--- src/rtl/gemm_operand_stager.sv ---
// Stages one 4x4 GEMM operand set (input, weight, psum rows) from the gemmFIFO and streams it to the array.
// Optional macro GEMM_ORDER_CHECK_EN adds a sticky order_err flag for type-0 or duplicate rows.
module gemm_operand_stager #(
    parameter int BITS_PER_ROW = 64,
    parameter int ROWS         = 4,
    parameter int MAT_T_W      = 2
) (
    input  logic                                         CLK,
    input  logic                                         nRST,
    input  logic                                         gemmFIFO_empty,
    input  logic [MAT_T_W+2+$clog2(ROWS)+BITS_PER_ROW-1:0] gemmFIFO_rdata,
    output logic                                         gemmFIFO_REN,
    input  logic                                         array_ready,
    output logic                                         w_valid,
    output logic [$clog2(ROWS)-1:0]                      w_row,
    output logic [BITS_PER_ROW-1:0]                      w_data,
    output logic                                         x_valid,
    output logic [$clog2(ROWS)-1:0]                      x_row,
    output logic [BITS_PER_ROW-1:0]                      x_data,
    output logic [BITS_PER_ROW-1:0]                      ps_data,
    output logic [1:0]                                   res_mat_s,
    output logic                                         gemm_issued,
    output logic                                         busy
`ifdef GEMM_ORDER_CHECK_EN
    ,
    output logic                                         order_err
`endif
);

    // state   | meaning
    // COLLECT | popping rows into the local buffers until all 12 are valid
    // WLOAD   | streaming weight rows 0..3
    // STREAM  | streaming input rows 0..3 alongside psum rows 0..3
    // DONE    | one-cycle issue pulse, valid bits cleared
    typedef enum logic [1:0] {
        COLLECT = 2'd0,
        WLOAD   = 2'd1,
        STREAM  = 2'd2,
        DONE    = 2'd3
    } state_t;

    localparam int ROW_W = $clog2(ROWS);
    localparam int DW    = BITS_PER_ROW;

    state_t             state_q, state_d;
    logic [ROW_W-1:0]   cnt_q, cnt_d;
    logic [DW-1:0]      x_buf_q  [ROWS];
    logic [DW-1:0]      x_buf_d  [ROWS];
    logic [DW-1:0]      w_buf_q  [ROWS];
    logic [DW-1:0]      w_buf_d  [ROWS];
    logic [DW-1:0]      ps_buf_q [ROWS];
    logic [DW-1:0]      ps_buf_d [ROWS];
    logic [ROWS-1:0]    x_vld_q, x_vld_d;
    logic [ROWS-1:0]    w_vld_q, w_vld_d;
    logic [ROWS-1:0]    ps_vld_q, ps_vld_d;
    logic [1:0]         res_mat_s_q, res_mat_s_d;
    logic               run_q, run_d;

    logic [DW-1:0]      pop_data;
    logic [ROW_W-1:0]   pop_row;
    logic [1:0]         pop_ms;
    logic [MAT_T_W-1:0] pop_t;
    logic               all_valid;
    logic               pop;

    assign pop_data  = gemmFIFO_rdata[DW-1:0];
    assign pop_row   = gemmFIFO_rdata[DW +: ROW_W];
    assign pop_ms    = gemmFIFO_rdata[DW+ROW_W +: 2];
    assign pop_t     = gemmFIFO_rdata[DW+ROW_W+2 +: MAT_T_W];
    assign all_valid = &{x_vld_q, w_vld_q, ps_vld_q};

    // run_q keeps REN low while reset is held and for the first edge after release
    assign pop = run_q && (state_q == COLLECT) && !gemmFIFO_empty && !all_valid;

    always_comb begin
        state_d     = state_q;
        cnt_d       = cnt_q;
        x_buf_d     = x_buf_q;
        w_buf_d     = w_buf_q;
        ps_buf_d    = ps_buf_q;
        x_vld_d     = x_vld_q;
        w_vld_d     = w_vld_q;
        ps_vld_d    = ps_vld_q;
        res_mat_s_d = res_mat_s_q;
        run_d       = 1'b1;

        case (state_q)
            COLLECT: begin
                if (pop) begin
                    if (pop_t == MAT_T_W'(1)) begin
                        x_buf_d[pop_row] = pop_data;
                        x_vld_d[pop_row] = 1'b1;
                    end else if (pop_t == MAT_T_W'(2)) begin
                        w_buf_d[pop_row] = pop_data;
                        w_vld_d[pop_row] = 1'b1;
                    end else if (pop_t == MAT_T_W'(3)) begin
                        ps_buf_d[pop_row] = pop_data;
                        ps_vld_d[pop_row] = 1'b1;
                        res_mat_s_d       = pop_ms;
                    end
                end
                // Completing pop moves straight to WLOAD so the first weight beat follows it by one cycle
                if (&{x_vld_d, w_vld_d, ps_vld_d}) begin
                    state_d = WLOAD;
                    cnt_d   = '0;
                end
            end
            WLOAD: begin
                if (array_ready) begin
                    cnt_d = cnt_q + 1'b1;
                    if (cnt_q == ROW_W'(ROWS-1)) begin
                        state_d = STREAM;
                        cnt_d   = '0;
                    end
                end
            end
            STREAM: begin
                if (array_ready) begin
                    cnt_d = cnt_q + 1'b1;
                    if (cnt_q == ROW_W'(ROWS-1)) begin
                        state_d = DONE;
                        cnt_d   = '0;
                    end
                end
            end
            DONE: begin
                x_vld_d  = '0;
                w_vld_d  = '0;
                ps_vld_d = '0;
                cnt_d    = '0;
                state_d  = COLLECT;
            end
            default: begin
                state_d = COLLECT;
                cnt_d   = '0;
            end
        endcase
    end

    always_ff @(posedge CLK or negedge nRST) begin
        if (!nRST) begin
            state_q     <= COLLECT;
            cnt_q       <= '0;
            x_buf_q     <= '{default: '0};
            w_buf_q     <= '{default: '0};
            ps_buf_q    <= '{default: '0};
            x_vld_q     <= '0;
            w_vld_q     <= '0;
            ps_vld_q    <= '0;
            res_mat_s_q <= '0;
            run_q       <= 1'b0;
        end else begin
            state_q     <= state_d;
            cnt_q       <= cnt_d;
            x_buf_q     <= x_buf_d;
            w_buf_q     <= w_buf_d;
            ps_buf_q    <= ps_buf_d;
            x_vld_q     <= x_vld_d;
            w_vld_q     <= w_vld_d;
            ps_vld_q    <= ps_vld_d;
            res_mat_s_q <= res_mat_s_d;
            run_q       <= run_d;
        end
    end

`ifdef GEMM_ORDER_CHECK_EN
    logic order_err_q, order_err_d;
    logic dup_row;

    always_comb begin
        dup_row = 1'b0;
        if (pop_t == MAT_T_W'(1)) begin
            dup_row = x_vld_q[pop_row];
        end else if (pop_t == MAT_T_W'(2)) begin
            dup_row = w_vld_q[pop_row];
        end else if (pop_t == MAT_T_W'(3)) begin
            dup_row = ps_vld_q[pop_row];
        end
        order_err_d = order_err_q;
        if (pop && ((pop_t == '0) || dup_row)) begin
            order_err_d = 1'b1;
        end
    end

    always_ff @(posedge CLK or negedge nRST) begin
        if (!nRST) begin
            order_err_q <= 1'b0;
        end else begin
            order_err_q <= order_err_d;
        end
    end

    assign order_err = order_err_q;
`endif

    // Valids and data are decoded from registered state only; array_ready never reaches them combinationally
    always_comb begin
        gemmFIFO_REN = pop;
        w_valid      = (state_q == WLOAD);
        x_valid      = (state_q == STREAM);
        w_row        = w_valid ? cnt_q : '0;
        x_row        = x_valid ? cnt_q : '0;
        w_data       = w_valid ? w_buf_q[cnt_q] : '0;
        x_data       = x_valid ? x_buf_q[cnt_q] : '0;
        ps_data      = x_valid ? ps_buf_q[cnt_q] : '0;
        res_mat_s    = res_mat_s_q;
        gemm_issued  = (state_q == DONE);
        busy         = (state_q != COLLECT);
    end

endmodule
--- config.mk ---
export PLATFORM = asap7
export DESIGN_NAME = gemm_operand_stager
export DESIGN_NICKNAME = d
export VERILOG_FILES = /design/src/rtl/gemm_operand_stager.sv
export SDC_FILE = /design/constraint.sdc
export NUM_CORES = 1
export LEC_CHECK = 0
export BUFFER_PORTS_ARGS = -buffer_cell BUFx2_ASAP7_75t_R
export CAP_MARGIN = 10
export CORE_MARGIN = 1
export CORE_UTILIZATION = 57
export CORNER = BC
export DETAILED_ROUTE_END_ITERATION = 8
export GPL_TIMING_DRIVEN = 0
export HOLD_SLACK_MARGIN = 2.0
export PLACE_DENSITY = 0.77
export SLEW_MARGIN = 40
export SYNTH_ARGS = -nofsm -noshare
export SYNTH_HDL_FRONTEND = slang
export SYNTH_SLANG_ARGS = --single-unit
--- constraint.sdc ---
# times in ps, capacitances in fF
create_clock -name CLK -period 360 [get_ports CLK]
set_input_delay 36 -clock CLK [delete_from_list [all_inputs] [get_ports CLK]]
set_output_delay 36 -clock CLK [all_outputs]
set_load 1 [all_outputs]
* Word level (Yosys, flattened, before mapping)
Index checks and enable logic that the tools add are counted.
** Word-level totals
- Bits in registers :: 787
- Latch bits :: 0
- Memory bits (writable) :: 0
- ROM bits :: 0
- Bits of input ports :: 74
- Output and inout bits :: 203
- Word-level logic and storage cells :: 109
- Memories :: 0
** Operators by class
- $add $sub $neg :: 1
- Multiply operators :: 0
- Div/mod/pow operators :: 0
- Order comparisons :: 5
- Equal/unequal tests :: 13
- Shift operators :: 0
- Multiplexer cells :: 46
- Bitwise gates (word level) :: 7
- Reduce and logical (&&, ||, !) cells :: 18
** Operator list (number)
- $bwmux W256 :: 3
- $mux W64 :: 10
- $bmux W64 S2 :: 3
- $demux W64 S2 :: 1
- $mux W4 :: 12
- $pmux W4 S2 :: 3
- $reduce_and A12 Y1 :: 2
- $mux W2 :: 10
- $or A4 B4 Y4 :: 3
- $eq A2 B2 Y1 const B :: 5
- $reduce_and A5 Y1 :: 2
- $ne A2 B1 Y1 const B :: 4
- $pmux W2 S4 :: 1
- $ge A3 B3 Y1 const B :: 2
- $not A2 Y3 :: 2
- $pmux W2 S3 :: 1
- $logic_and A1 B1 Y1 :: 5
- $eq A2 B1 Y1 const B :: 2
- $ne A2 B2 Y1 const B :: 2
- $reduce_and A4 Y1 :: 1
- $reduce_bool A2 Y1 :: 2
- $lt A2 B3 Y1 const B :: 1
- $lt A3 B1 Y1 const B :: 1
- $reduce_and A3 Y1 :: 1
- 9 further kinds :: 11

* Logic depth before layout (Yosys ltp)
Gate-level depths: netlist (run 1).
- Word-level depth :: 13
- Gate-level depth with buffers :: 10
- Mapped depth without buffers :: 6

* Worst setup path before layout (run 1)
Ideal clock, no wire load.
- Path type :: register -> register
- From :: register x_vld_q[3]
- To :: register ps_buf_q[239] (netlist bit)
- Setup time :: 14.8 ps
- Data arrival time :: 209.4 ps
- Required time :: 345.2 ps
- Slack :: 135.9 ps
- Stages on the path, launching flop included :: 9
- Buffers on the path :: 2
- Clock period less this slack :: 224.1 ps
- Cell sequence :: DFFASRHQNx1 -> OR4x1 -> OR3x1 -> AND3x1 -> AND2x2 -> BUFx4f -> BUFx3 -> NOR2x1 -> AO21x1
** On the way
- Longest elaborated chain between the ends :: 4
** Ends and longest elaborated chain
- start: declaration :: RTL line 53 : logic [ROWS-1:0] x_vld_q, x_vld_d;
- start signal: assignment :: RTL line 158 : x_vld_q <= x_vld_d;
- $reduce_and A12 Y1 :: RTL line 70 : assign all_valid = &{x_vld_q, w_vld_q, ps_vld_q};
- $logic_not A1 Y1 :: RTL line 73 : assign pop = run_q && (state_q == COLLECT) && !gemmFIFO_empty && !all_valid;
- $logic_and A1 B1 Y1 :: RTL line 73
- $reduce_and A5 Y1 (no source line)
- end signal: assignment :: RTL line 157 : ps_buf_q <= ps_buf_d;
- end: declaration :: RTL line 51 : logic [DW-1:0] ps_buf_q [ROWS];
Every way passes these cells.
A chain may end at the register's enable or synchronous reset.

* Worst setup path after layout (run 1)
- From :: register cnt_q[0]
- To :: output x_data[35]
** On the way
- Longest elaborated chain between the ends :: 5
** Ends and longest elaborated chain
- start: declaration :: RTL line 46 : logic [ROW_W-1:0] cnt_q, cnt_d;
- start signal: assignment :: RTL line 154 : cnt_q <= cnt_d;
- $not A2 Y3 (implied by the code) :: RTL line 204 : x_data = x_valid ? x_buf_q[cnt_q] : '0;
- $bmux W64 S2 :: RTL line 204
- $mux W64 (implied by the code) (2 in series) :: RTL line 204
- $mux W64 :: RTL line 204
- end: declaration :: RTL line 19 : output logic [BITS_PER_ROW-1:0] x_data,
Every way passes these cells. The select of a mux whose other input is x is not followed.

==> results of run 1 <==
==> worst reg2reg max path, stage by stage (launching register included) <==
cell	delay [ps]
DFFASRHQNx1	50
OR4x1	28
OR3x1	30
BUFx3	26
AND3x1	21
BUFx2	31
BUFx3	47
NOR2x1	13
AO21x1	13
==> state kept, by name, indices dropped and copies added, names as in the netlist, 2 cells and up <==
register	flops
state_q	2
cnt_q	2
w_vld_q	4
x_vld_q	4
ps_buf_q	256
res_mat_s	2
x_buf_q	256
w_buf_q	256
ps_vld_q	4
==> stage by stage <==
stage | setup slack [ps] | hold WS (ps)
finish | 4.032 | 5.748
global route | 3.692 | 3.445
CTS | 9.466 | 2.001
detailed placement | 87.28 | 41.46
global placement | -757.8 | 41.47
floorplan | 135.9 | 19.10
==> how the worst max path moves through the flow <==
stage	endpoint	slack (ps)	cells after the start
3_3_place_gp	w_buf_q[96]	-758	1
6_report	x_data[35]	4	7
4_1_cts	x_data[35]	9	7
5_1_grt	ps_data[43]	4	8
2_1_floorplan	ps_buf_q[239]	136	8
3_5_place_dp	x_data[35]	87	7
==> cell usage in the layout (no fill, tap or decap), types with 19 or more instances in the layout <==
cell	netlist	final
AO21x2	56	56
BUFx6f	19	19
BUFx16f	0	50
BUFx2	323	807
TIEHIx1	1	788
BUFx3	40	43
OA21x2	326	326
AND2x2	72	72
INVx1	411	411
DFFASRHQNx1	787	787
AND3x1	136	136
OA211x2	384	384
NOR2x1	454	454
AO21x1	595	595
NAND2x1	520	520
==> layer usage <==
layer	part of all wire, %	routed length [µm]	vias up
M1	-	-	15611
M2	31	5035	25052
M3	49	7869	4421
M4	17	2686	345
M5	2.8	442	6
M6	0.056	9	0
M7	0	0	-
==> where the power goes <==
group	internal (mW)	switching [mW]
Combinational	3.50	3.12
Sequential	5.14	0.994
Clock	1.29	1.17
Total	9.94	5.27
==> cells by family after synthesis <==
| family | after synthesis |
|---|---|
| AO/OA/AOI/OAI | 1377 |
| AND/OR/NAND/NOR | 1212 |
| buffers and inverters | 813 |
| flip-flops | 787 |
| other | 1 |
| XOR/XNOR | 1 |
==> what timing repair did <==
action | in CTS | in global routing
gates resized for setup | 1 | 4
hold buffers | 204 | 2
endpoints found under the hold margin | 944 | 2
endpoints found under the setup margin | 1 | 6
==> final cells by class <==
cell class                      count  share of cell area, %
Buffer                            401                  4.794
Multi-Input combinational cell   2590                  35.33
Timing Repair Buffer              494                  5.630
Clock inverter                      7                0.08820
Inverter                          412                  2.598
Sequential cell                   787                  42.97
Clock buffer                       64                  2.375
Tie cell                          788                  4.964
Tap cell                          298                  1.252
==> flow_metrics.py, run 1 <==
metrics = {
    "status": {
        "run_status": "complete, no violations",
    },
    "synthesis": {
        "sequential_to_total_area_share_from_yosys_stat_pct": 50.15,
        "synth_top_cells_by_count": "DFFASRHQNx1, AO21x1, NAND2x1",
        "synth-simple-area-share_pct": 17.96,
        "synthMostInstantiatedCell": "DFFASRHQNx1",
        "netlist_instances": 4191,
        "synth_largest_type_area_fraction_pct": 50.15,
        "synth-compound-area-share_pct": 23.24,
        "synth-seq-cells": 787,
        "post_synthesis_mean_instance_area_um2": 0.1419,
        "post_synth_instance_area_um2": 594.9,
        "synth_xor_area_share_pct": 0.02696,
        "biggest_area_consumer_among_synthesized_cells": "DFFASRHQNx1",
        "dominantRegCellSynth": "DFFASRHQNx1",
        "ys_top_cells_by_area": "DFFASRHQNx1, AO21x1, NAND2x1",
        "synth.yosys.warnings": 1,
        "synth_comb_area_leader": "compound AO/OA/AOI/OAI gates",
        "synth_cell_type_count": 32,
        "share_of_flip_flops_with_an_asynchronous_set_or_reset_after_synthesis_pct": 100.0,
        "share_of_synthesized_cell_area_in_full_adder_half_adder_and_majority_cells_pct": 0,
    },
    "global_route": {
        "globalRoutem3Util_pct": 32.60,
        "global_route_track_usage_on_m2_pct": 38.63,
        "grt_use_m4_pct": 4.744,
        "global_route_wire_length_before_repair_um": 23600,
        "grt_max_degree": 82,
        "grt_remaining_overflow": 0,
        "grt-busiest-layer": "M2",
        "grt_usage_pct": 15.99,
        "first_global_vias": 39609,
    },
    "timing": {
        "totalNegativeSetupSlack_ps": 0,
        "worst_pin_slew_ps": 191.4,
        "grt_setup_unrepaired": "false",
        "clock.fmax_mhz": 2809,
        "timing.final.crit_share_pct": 98.88,
        "timing.final.crit_period_ps": 356.0,
        "final-max-slew-violation-count": 0,
        "finalHoldViolCount": 0,
        "total_of_endpoints_with_negative_setup_slack_in_the_final_report": 0,
        "maxSlewHeadroom_pct": 40.18,
        "fin_skew_ps": 10.04,
    },
    "clock_network": {
        "clk_transition_reported_paths_ps": 24,
        "ctsLongestPathBuffers": 3,
        "setup_buffers_after_cts": 0,
        "cts.root.buffer_cell": "BUFx8",
        "cts_tree": "built",
        "cts-htree-levels": 2,
        "cts_inserted_buffers": 41,
        "clock_latency_ps": 80,
        "number_of_sinks_handled_by_clock_tree_synthesis": 787,
    },
    "worst_setup_path": {
        "r2r-start": "ps_vld_q[3]",
        "critical_path.endpoint_type": "output pin",
        "crit_chain": "BUFx2 -> BUFx2 -> BUFx4f -> BUFx2 -> OA211x2 -> OA21x2 -> BUFx2",
        "critical_path.max_stage_delay_ps": 45,
        "regToRegEndpoint": "w_buf_q[96]",
        "reg2regPathDepth": 8,
        "slowest_stage": "DFFASRHQNx1",
        "path_max_fanout": 10,
        "cell_mode_on_critical_path": "BUFx2",
        "setup.reg_to_reg.worst_slack_ps": 83,
        "critical-path-top-delay-family": "buffers and inverters",
        "cp.required_ps": 324,
        "critPathArrivalTime_ps": 320,
        "timing.critical_path.buf_inv": 5,
        "crit_path_start_kind": "flip-flop",
        "timing.critical_path.from": "cnt_q[0]",
        "setup.worst_path.class": "flip-flop to output pin",
    },
    "routing": {
        "detailroute.via_count": 45435,
        "post_drt_wl_per_cell_um": 2.747,
        "drtPass1Iterations": 4,
        "drtAntennaViolNets": 0,
        "remaining_drc_errors": 0,
        "drt_iter0_drc": 1248,
        "post_drt_via_cell_ratio": 7.779,
        "detail_route.wirelength_um": 16040,
    },
    "final_layout": {
        "layoutNonFillerInstCount": 5841,
        "layout.nets": 5589,
        "area_of_combinational_cells_with_multiple_inputs_um2": 245.3,
        "final_design_area_no_fill_um2": 694.3,
        "regArea_um2": 298.3,
        "utilization_pct": 67.03,
        "areaGrowthSynthToFinish_pct": 16.71,
        "n_fill_cell": 5579,
        "final_layout_size_suffix_gt1_share_pct": 32.80,
        "antenna_cells": 0,
    },
    "placed_design": {
        "gp_congestion": 0.6180,
        "cell_area_after_placement_um2": 662.1,
        "placement.io_buffers": 276,
        "dp_cells": 5564,
        "hpwlAfterDp_um": 11290,
    },
    "min_path": {
        "min_path_cells": 4,
        "hold_end": "ps_buf_q[203]",
        "hp-class": "primary input to flip-flop",
        "min_from": "gemmFIFO_rdata[11]",
    },
    "power_and_ir_drop": {
        "totalPowerFinal_mw": 15.21,
        "vdd_drop_max_mv": 7.656,
        "leakagePower_nw": 362.3,
        "power-per-cell-area_mw_per_mm2": 21910,
    },
    "floorplan": {
        "area_of_the_core_mm2": 0.001036,
        "std_cell_rows": 119,
        "die_w_um": 34.31,
        "die_area_mm2": 0.001177,
        "io_pins": 277,
        "initial_utilization_pct": 57.43,
        "die_h_um": 34.31,
    },
    "job": {
        "maxCapViolCount": 0,
    },
}
Note: power is estimated with default switching activity, not from simulation.
==> inputs of run 2 (changes only) <==
--- a/config.mk
+++ b/config.mk
@@ -9,3 +9,2 @@
 export CAP_MARGIN = 10
-export CORE_MARGIN = 1
 export CORE_UTILIZATION = 57
==> constraint.sdc (replaced) <==
# times in ps, capacitances in fF
create_clock -name CLK -period 360 [get_ports CLK]
set_input_delay 0 -clock CLK [delete_from_list [all_inputs] [get_ports CLK]]
set_output_delay 0 -clock CLK [all_outputs]
set_load 1 [all_outputs]
==> run 2 against run 1 <==
  * Critical path depth did not move
  * Clock power barely moved
  * First-iteration DRC count rose by 17%
  * Combinational power rose by 3%
  * Design area rose by 3.4%
  * Sequential cell count did not move
  * Critical endpoint is now x_data[38]
==> flow_metrics.py, run 2 (synthesis results as in run 1) <==
metrics = {
    "final_layout": {
        "utilization_pct": 69.29,
        "most-common-layout-cells": "BUFx2, TIEHIx1, DFFASRHQNx1",
        "final_layout_size_suffix_gt1_share_pct": 36.49,
        "antenna_cells": 0,
        "layout.nets": 5911,
        "n_fill_cell": 5349,
        "areaGrowthSynthToFinish_pct": 20.64,
        "biggestRegsByFlops": "ps_buf_q: 256 flops, w_buf_q: 256 flops, x_buf_q: 256 flops",
        "layout.cells.most_common": "BUFx2",
    },
    "timing": {
        "total_of_endpoints_with_negative_setup_slack_in_the_final_report": 0,
        "grt_setup_unrepaired": "false",
        "fin_skew_ps": 10.27,
        "maxSlewHeadroom_pct": 42.83,
        "worst_pin_slew_ps": 182.9,
        "worst_slack_ps": 31.30,
        "finalHoldViolCount": 0,
        "timing.final.crit_share_pct": 91.31,
        "timing.final.crit_period_ps": 328.7,
        "final-max-slew-violation-count": 0,
        "hold_slack_ps": 3.888,
        "clock.fmax_mhz": 3042,
    },
    "floorplan": {
        "io_pins": 277,
        "area_of_the_core_mm2": 0.001036,
        "initial_utilization_pct": 57.43,
        "die_h_um": 34.31,
        "std_cell_rows": 119,
        "die_area_mm2": 0.001177,
        "die_w_um": 34.31,
    },
    "routing": {
        "drtAntennaViolNets": 0,
        "detailroute.via_count": 47171,
        "post_drt_via_cell_ratio": 7.654,
        "detail_route.wirelength_um": 16540,
        "post_drt_wl_per_cell_um": 2.683,
        "route.m4.wl_um": 2800,
        "drtPass1Iterations": 4,
        "remaining_drc_errors": 0,
        "drt_iter0_drc": 1455,
        "wl_m3_um": 8191,
        "wirelength_m2_um": 5075,
    },
    "clock_network": {
        "ctsLongestPathBuffers": 3,
        "clock_latency_ps": 80,
        "cts.root.buffer_cell": "BUFx8",
        "cts_tree": "built",
        "cts-htree-levels": 2,
        "cts_inserted_buffers": 41,
        "setup_buffers_after_cts": 0,
        "number_of_sinks_handled_by_clock_tree_synthesis": 787,
        "clk_transition_reported_paths_ps": 15,
        "cts_repair_resize_count": 0,
    },
    "placed_design": {
        "preCtsSetupSlack_ps": 92.49,
        "hpwlAfterDp_um": 11290,
        "gp_congestion": 0.6180,
        "placement.io_buffers": 276,
    },
    "power_and_ir_drop": {
        "vdd_drop_max_mv": 7.835,
        "leakagePower_nw": 377.1,
        "power-per-cell-area_mw_per_mm2": 21470,
    },
    "worst_setup_path": {
        "r2r-start": "ps_vld_q[3]",
        "critPathArrivalTime_ps": 329,
        "cp.required_ps": 360,
        "setup.reg_to_reg.worst_slack_ps": 75,
        "regToRegEndpoint": "ps_buf_q[159]",
        "critical-path-top-delay-family": "buffers and inverters",
        "critical_path.endpoint_type": "output pin",
        "crit_chain": "BUFx2 -> BUFx2 -> BUFx2 -> BUFx2 -> OA211x2 -> OA21x2 -> BUFx2",
        "cell_mode_on_critical_path": "BUFx2",
        "reg2regPathDepth": 9,
        "critical_path.max_stage_delay_ps": 42,
        "setup.worst_path.class": "flip-flop to output pin",
        "crit_path_start_kind": "flip-flop",
        "timing.critical_path.buf_inv": 5,
        "slowest_stage": "DFFASRHQNx1",
        "path_max_fanout": 10,
    },
    "global_route": {
        "grt-busiest-layer": "M2",
        "global_route_track_usage_on_m2_pct": 39.37,
        "grt_remaining_overflow": 0,
        "grt_use_m4_pct": 4.728,
        "global_route_wire_length_before_repair_um": 24390,
        "grt_max_degree": 82,
        "globalRoutem3Util_pct": 34.01,
        "first_global_vias": 41333,
        "grt_usage_pct": 16.46,
    },
    "min_path": {
        "hp-class": "primary input to async pin",
    },
    "job": {
        "maxCapViolCount": 0,
    },
    "status": {
        "run_status": "complete, no violations",
    },
}
run 2: cell type report:
cell class              count  area, µm²  share of cell area [%]
flip-flops and latches    787      298.3                   41.57
multi-input cells        2590      245.3                   34.18
repair buffers            816      62.56                   8.717
tie cells                 788      34.47                   4.803
plain buffers             401      33.20                   4.626
inverters                 412      18.04                   2.513
clock buffers              64      16.49                   2.298
well taps                 298      8.690                   1.211
clock inverters             7     0.6124                 0.08533
run 2: timing repair:
item                                   in CTS  in global routing
hold buffers                              528                  0
setup endpoints to repair                   0                  0
endpoints found under the hold margin    1242                  0
run 2: per-layer routing:
layer	part of all wire (%)	up-vias
M1	-	16255
M2	31	25827
M3	50	4684
M4	17	393
M5	2.7	10
M6	0.073	2
M7	0.018	-
run 2: worst max path at each step:
stage / start / to / slack (ps) / cells past startpoint
2_1_floorplan: x_vld_q[3] / ps_buf_q[239] / 136 / 8
3_3_place_gp: nRST / w_buf_q[96] / -722 / 1
3_5_place_dp: x_vld_q[3] / w_buf_q[122] / 92 / 8
4_1_cts: cnt_q[0] / x_data[35] / 36 / 7
5_1_grt: cnt_q[0] / x_data[35] / 27 / 7
6_report: cnt_q[0] / x_data[38] / 31 / 7
run 2: stage by stage:
stage | instance area [µm²] | total power [mW] | setup TNS, ps | instances
floorplan | 629.3 | 11.46 | 0 | 4978
global placement | 658.1 | 12.78 | -498937 | 5552
detailed placement | 662.1 | 12.67 | 0 | 5564
CTS | 717.7 | 15.29 | 0 | 6163
global route | 717.7 | 15.79 | 0 | 6163
finish | 717.7 | 15.41 | 0 | 6163
run 2: worst reg2reg max path, stage by stage, from the launching register on:
cell,delay (ps)
DFFASRHQNx1,50
OR4x1,29
OR3x1,30
BUFx3,26
BUFx2,38
BUFx2,40
AND3x1,20
BUFx2,13
AO21x1,16
BUFx2,14
run 2: report_power, final:
group	switching (mW)	total (mW)	internal [mW]
combinational	3.18	6.81	3.63
sequential	0.997	6.14	5.14
clock	1.17	2.46	1.29
==> inputs of run 3 (changes only) <==
- ABC_AREA: default -> 1
==> run 3 against run 2 <==
  * Highest routed layer unchanged
  * Critical path depth increased by 1
  * Clock skew is 1.6 ps higher
  * Die area decreased by 2.7%
  * Clock-buffer cell count up 6
  * Final cell count fell by 2.0%
  * Global-route usage grew 0.61 points
  * Hold slack better by 6.7 ps
  * Combinational power down 58%
  * Worst setup slack lost 17 ps
  * Design area decreased by 2.0%
  * Sequential power shrank 30%
  * Non-clock buffer count increased by 17
==> flow_metrics.py, run 3 <==
metrics = {
    "floorplan": {
        "die_area_mm2": 0.001145,
        "die_h_um": 33.84,
        "area_of_the_core_mm2": 0.001005,
        "std_cell_rows": 117,
        "initial_utilization_pct": 57.52,
        "die_w_um": 33.84,
        "io_pins": 277,
    },
    "final_layout": {
        "biggestRegsByFlops": "ps_buf_q: 256 flops, w_buf_q: 256 flops, x_buf_q: 256 flops",
        "areaGrowthSynthToFinish_pct": 21.66,
        "antenna_cells": 0,
        "final_layout_size_suffix_gt1_share_pct": 26.68,
        "utilization_pct": 69.98,
        "layout.nets": 5785,
        "layout.cells.most_common": "BUFx2",
        "n_fill_cell": 5015,
        "most-common-layout-cells": "BUFx2, AO21x1, TIEHIx1",
    },
    "power_and_ir_drop": {
        "totalPowerFinal_mw": 9.678,
        "comb_power_share_pct": 29.7,
        "p_seq_share_pct": 44.4,
        "internal_power_mw": 6.504,
        "vdd_drop_max_mv": 7.027,
        "p_clk_share_pct": 25.9,
        "net-switching-power_mw": 3.174,
        "switching_share_pct": 32.79,
        "leakagePower_nw": 329.1,
        "power-per-cell-area_mw_per_mm2": 13760,
    },
    "synthesis": {
        "synth_cell_type_count": 21,
        "post_synthesis_mean_instance_area_um2": 0.1431,
        "biggest_area_consumer_among_synthesized_cells": "DFFASRHQNx1",
        "post_synth_instance_area_um2": 577.9,
        "synth_largest_type_area_fraction_pct": 51.62,
        "sequential_to_total_area_share_from_yosys_stat_pct": 51.62,
        "share_of_flip_flops_with_an_asynchronous_set_or_reset_after_synthesis_pct": 100.0,
        "ys_top_cells_by_area": "DFFASRHQNx1, AO21x1, NOR2x1",
        "dominantRegCellSynth": "DFFASRHQNx1",
        "synth-seq-cells": 787,
        "synth.yosys.warnings": 1,
        "netlist_instances": 4039,
        "synthMostInstantiatedCell": "AO21x1",
        "synth_top_cells_by_count": "AO21x1, DFFASRHQNx1, NOR2x1",
    },
    "timing": {
        "fin_skew_ps": 11.83,
        "finalHoldViolCount": 0,
        "timing.final.crit_period_ps": 345.5,
        "timing.final.crit_share_pct": 95.98,
        "clock.fmax_mhz": 2894,
        "grt_setup_unrepaired": "false",
        "worst_pin_slew_ps": 177.5,
        "final-max-slew-violation-count": 0,
        "maxSlewHeadroom_pct": 44.52,
        "total_of_endpoints_with_negative_setup_slack_in_the_final_report": 0,
    },
    "global_route": {
        "global_route_wire_length_before_repair_um": 24410,
        "grt_remaining_overflow": 0,
        "grt_usage_pct": 17.07,
        "grt_max_degree": 83,
        "first_global_vias": 41136,
    },
    "clock_network": {
        "number_of_sinks_handled_by_clock_tree_synthesis": 787,
        "clock_latency_ps": 81,
        "cts-htree-levels": 2,
        "ctsLongestPathBuffers": 3,
        "clk_transition_reported_paths_ps": 14,
        "cts.root.buffer_cell": "BUFx8",
        "cts_tree": "built",
        "cts_inserted_buffers": 42,
    },
    "routing": {
        "detail_route.wirelength_um": 16680,
        "post_drt_via_cell_ratio": 7.766,
        "detailroute.via_count": 46890,
        "route.m4.wl_um": 2989,
        "wl_m3_um": 8309,
        "remaining_drc_errors": 0,
        "drt_iter0_drc": 1213,
        "post_drt_wl_per_cell_um": 2.763,
        "drtPass1Iterations": 6,
        "wirelength_m2_um": 4896,
        "drtAntennaViolNets": 0,
    },
    "worst_setup_path": {
        "critPathArrivalTime_ps": 346,
        "path_max_fanout": 10,
        "timing.critical_path.buf_inv": 4,
        "cp.required_ps": 360,
        "critical-path-top-delay-family": "buffers and inverters",
        "crit_path_start_kind": "flip-flop",
        "setup.worst_path.class": "flip-flop to output pin",
        "slowest_stage": "DFFASRHQNx1",
        "crit_chain": "NOR2x1 -> NAND2x1 -> NOR2x1 -> AOI21x1 -> BUFx3 -> BUFx2 -> BUFx3 -> BUFx2",
        "critical_path.endpoint_type": "output pin",
        "critical_path.max_stage_delay_ps": 52,
    },
    "placed_design": {
        "gp_congestion": 0.6084,
        "placement.io_buffers": 276,
        "hpwlAfterDp_um": 11120,
    },
    "status": {
        "run_status": "complete, no violations",
    },
    "job": {
        "maxCapViolCount": 0,
    },
    "min_path": {
        "hp-class": "primary input to async pin",
    },
}
run 3: cell count changes in the layout (fill, tap and decap cells not counted), sizes merged, moves of 50 or more:
cell,before,now
AND3,136,325
OA21,326,193
AND2,75,25
AO21,651,966
NAND2,520,24
OA211,384,0
AOI21,1,204
AO22,6,192
run 3: cell families (layout without fill, tap and decap cells):
logic type / Yosys count / count (layout) / share of synthesized area (%)
buffers and inverters: 817 / 1736 / 8.401
DFF: 787 / 787 / 51.62
and+or+nand+nor: 870 / 870 / 13.25
AOI/OAI and AO/OA: 1564 / 1564 / 26.72
other: 1 / 788 / 0.007568
run 3: power groups by stage:
stage	Combinational, mW	Sequential (mW)	Clock [mW]
2_1_floorplan	2.21	4.30	0
3_3_place_gp	2.60	4.48	0
3_5_place_dp	2.64	4.35	0
4_1_cts	2.81	4.29	2.50
5_1_grt	2.98	4.33	2.59
6_report	2.87	4.30	2.51
run 3: path summary, 6_finish.rpt:
path / start / end / slack (ps) / depth (start not counted)
max: ps_vld_q[2] / gemmFIFO_REN / 14 / 8
min: nRST / x_buf_q[122] / 11 / 8
max reg2reg: ps_vld_q[2] / ps_buf_q[56] / 21 / 11
min reg2reg: ps_buf_q[76] / ps_buf_q[76] / 47 / 2
max in group asynchronous: nRST / w_buf_q[214] / 94 / 11
min in group CLK: gemmFIFO_rdata[50] / ps_buf_q[114] / 11 / 8
run 3: repair_timing:
action / CTS / global route
setup buffers: 0 / 0
gates resized for setup: 0 / 0
hold buffers: 554 / 0
hold endpoints to repair: 1153 / 0
setup endpoints to repair: 0 / 0
run 3: routing by layer:
layer | track usage [%] | share of wire (%) | vias to the layer above
M1 | - | - | 15974
M2 | 39.60 | 29 | 25542
M3 | 35.69 | 50 | 4887
M4 | 5.494 | 18 | 475
M5 | 3.231 | 2.9 | 10
M6 | 0 | 0.048 | 2
M7 | 0.04347 | 0.024 | -
run 3: worst reg2reg max path: stages, from the launching register on:
cell and delay [ps]:
DFFASRHQNx1 52, NOR2x1 15, NAND2x1 21, NOR2x1 14
AOI21x1 31, BUFx3 35, BUFx2 47, BUFx3 42
AND3x1 25, BUFx2 14, AO21x1 12, BUFx2 14
run 3: metrics by stage:
stage / std cells / TNS [ps] / hold WS (ps) / area [µm²] / setup WS, ps
final: 6038 / 0 / 10.62 / 703.1 / 14.46
after global routing: 6038 / 0 / 4.187 / 703.1 / 8.692
after CTS: 6038 / 0 / 2.291 / 703.1 / 13.29
after detailed placement: 5406 / 0 / 0.5506 / 644.7 / 67.23
after global placement: 5395 / -502153 / 14.72 / 641.0 / -728.2
after floorplan: 4826 / 0 / -16.90 / 612.4 / 123.7
run 3: cell type report:
type                            count  area, µm²  share of cell area (%)
Sequential cell                   787      298.3                   42.43
Multi-Input combinational cell   2434      231.0                   32.86
Timing Repair Buffer              841      64.14                   9.122
Tie cell                          788      34.47                   4.902
Buffer                            393      29.98                   4.263
Inverter                          424      18.57                   2.642
Clock buffer                       70      17.20                   2.447
Tap cell                          293      8.544                   1.215
Clock inverter                      8     0.8602                  0.1223
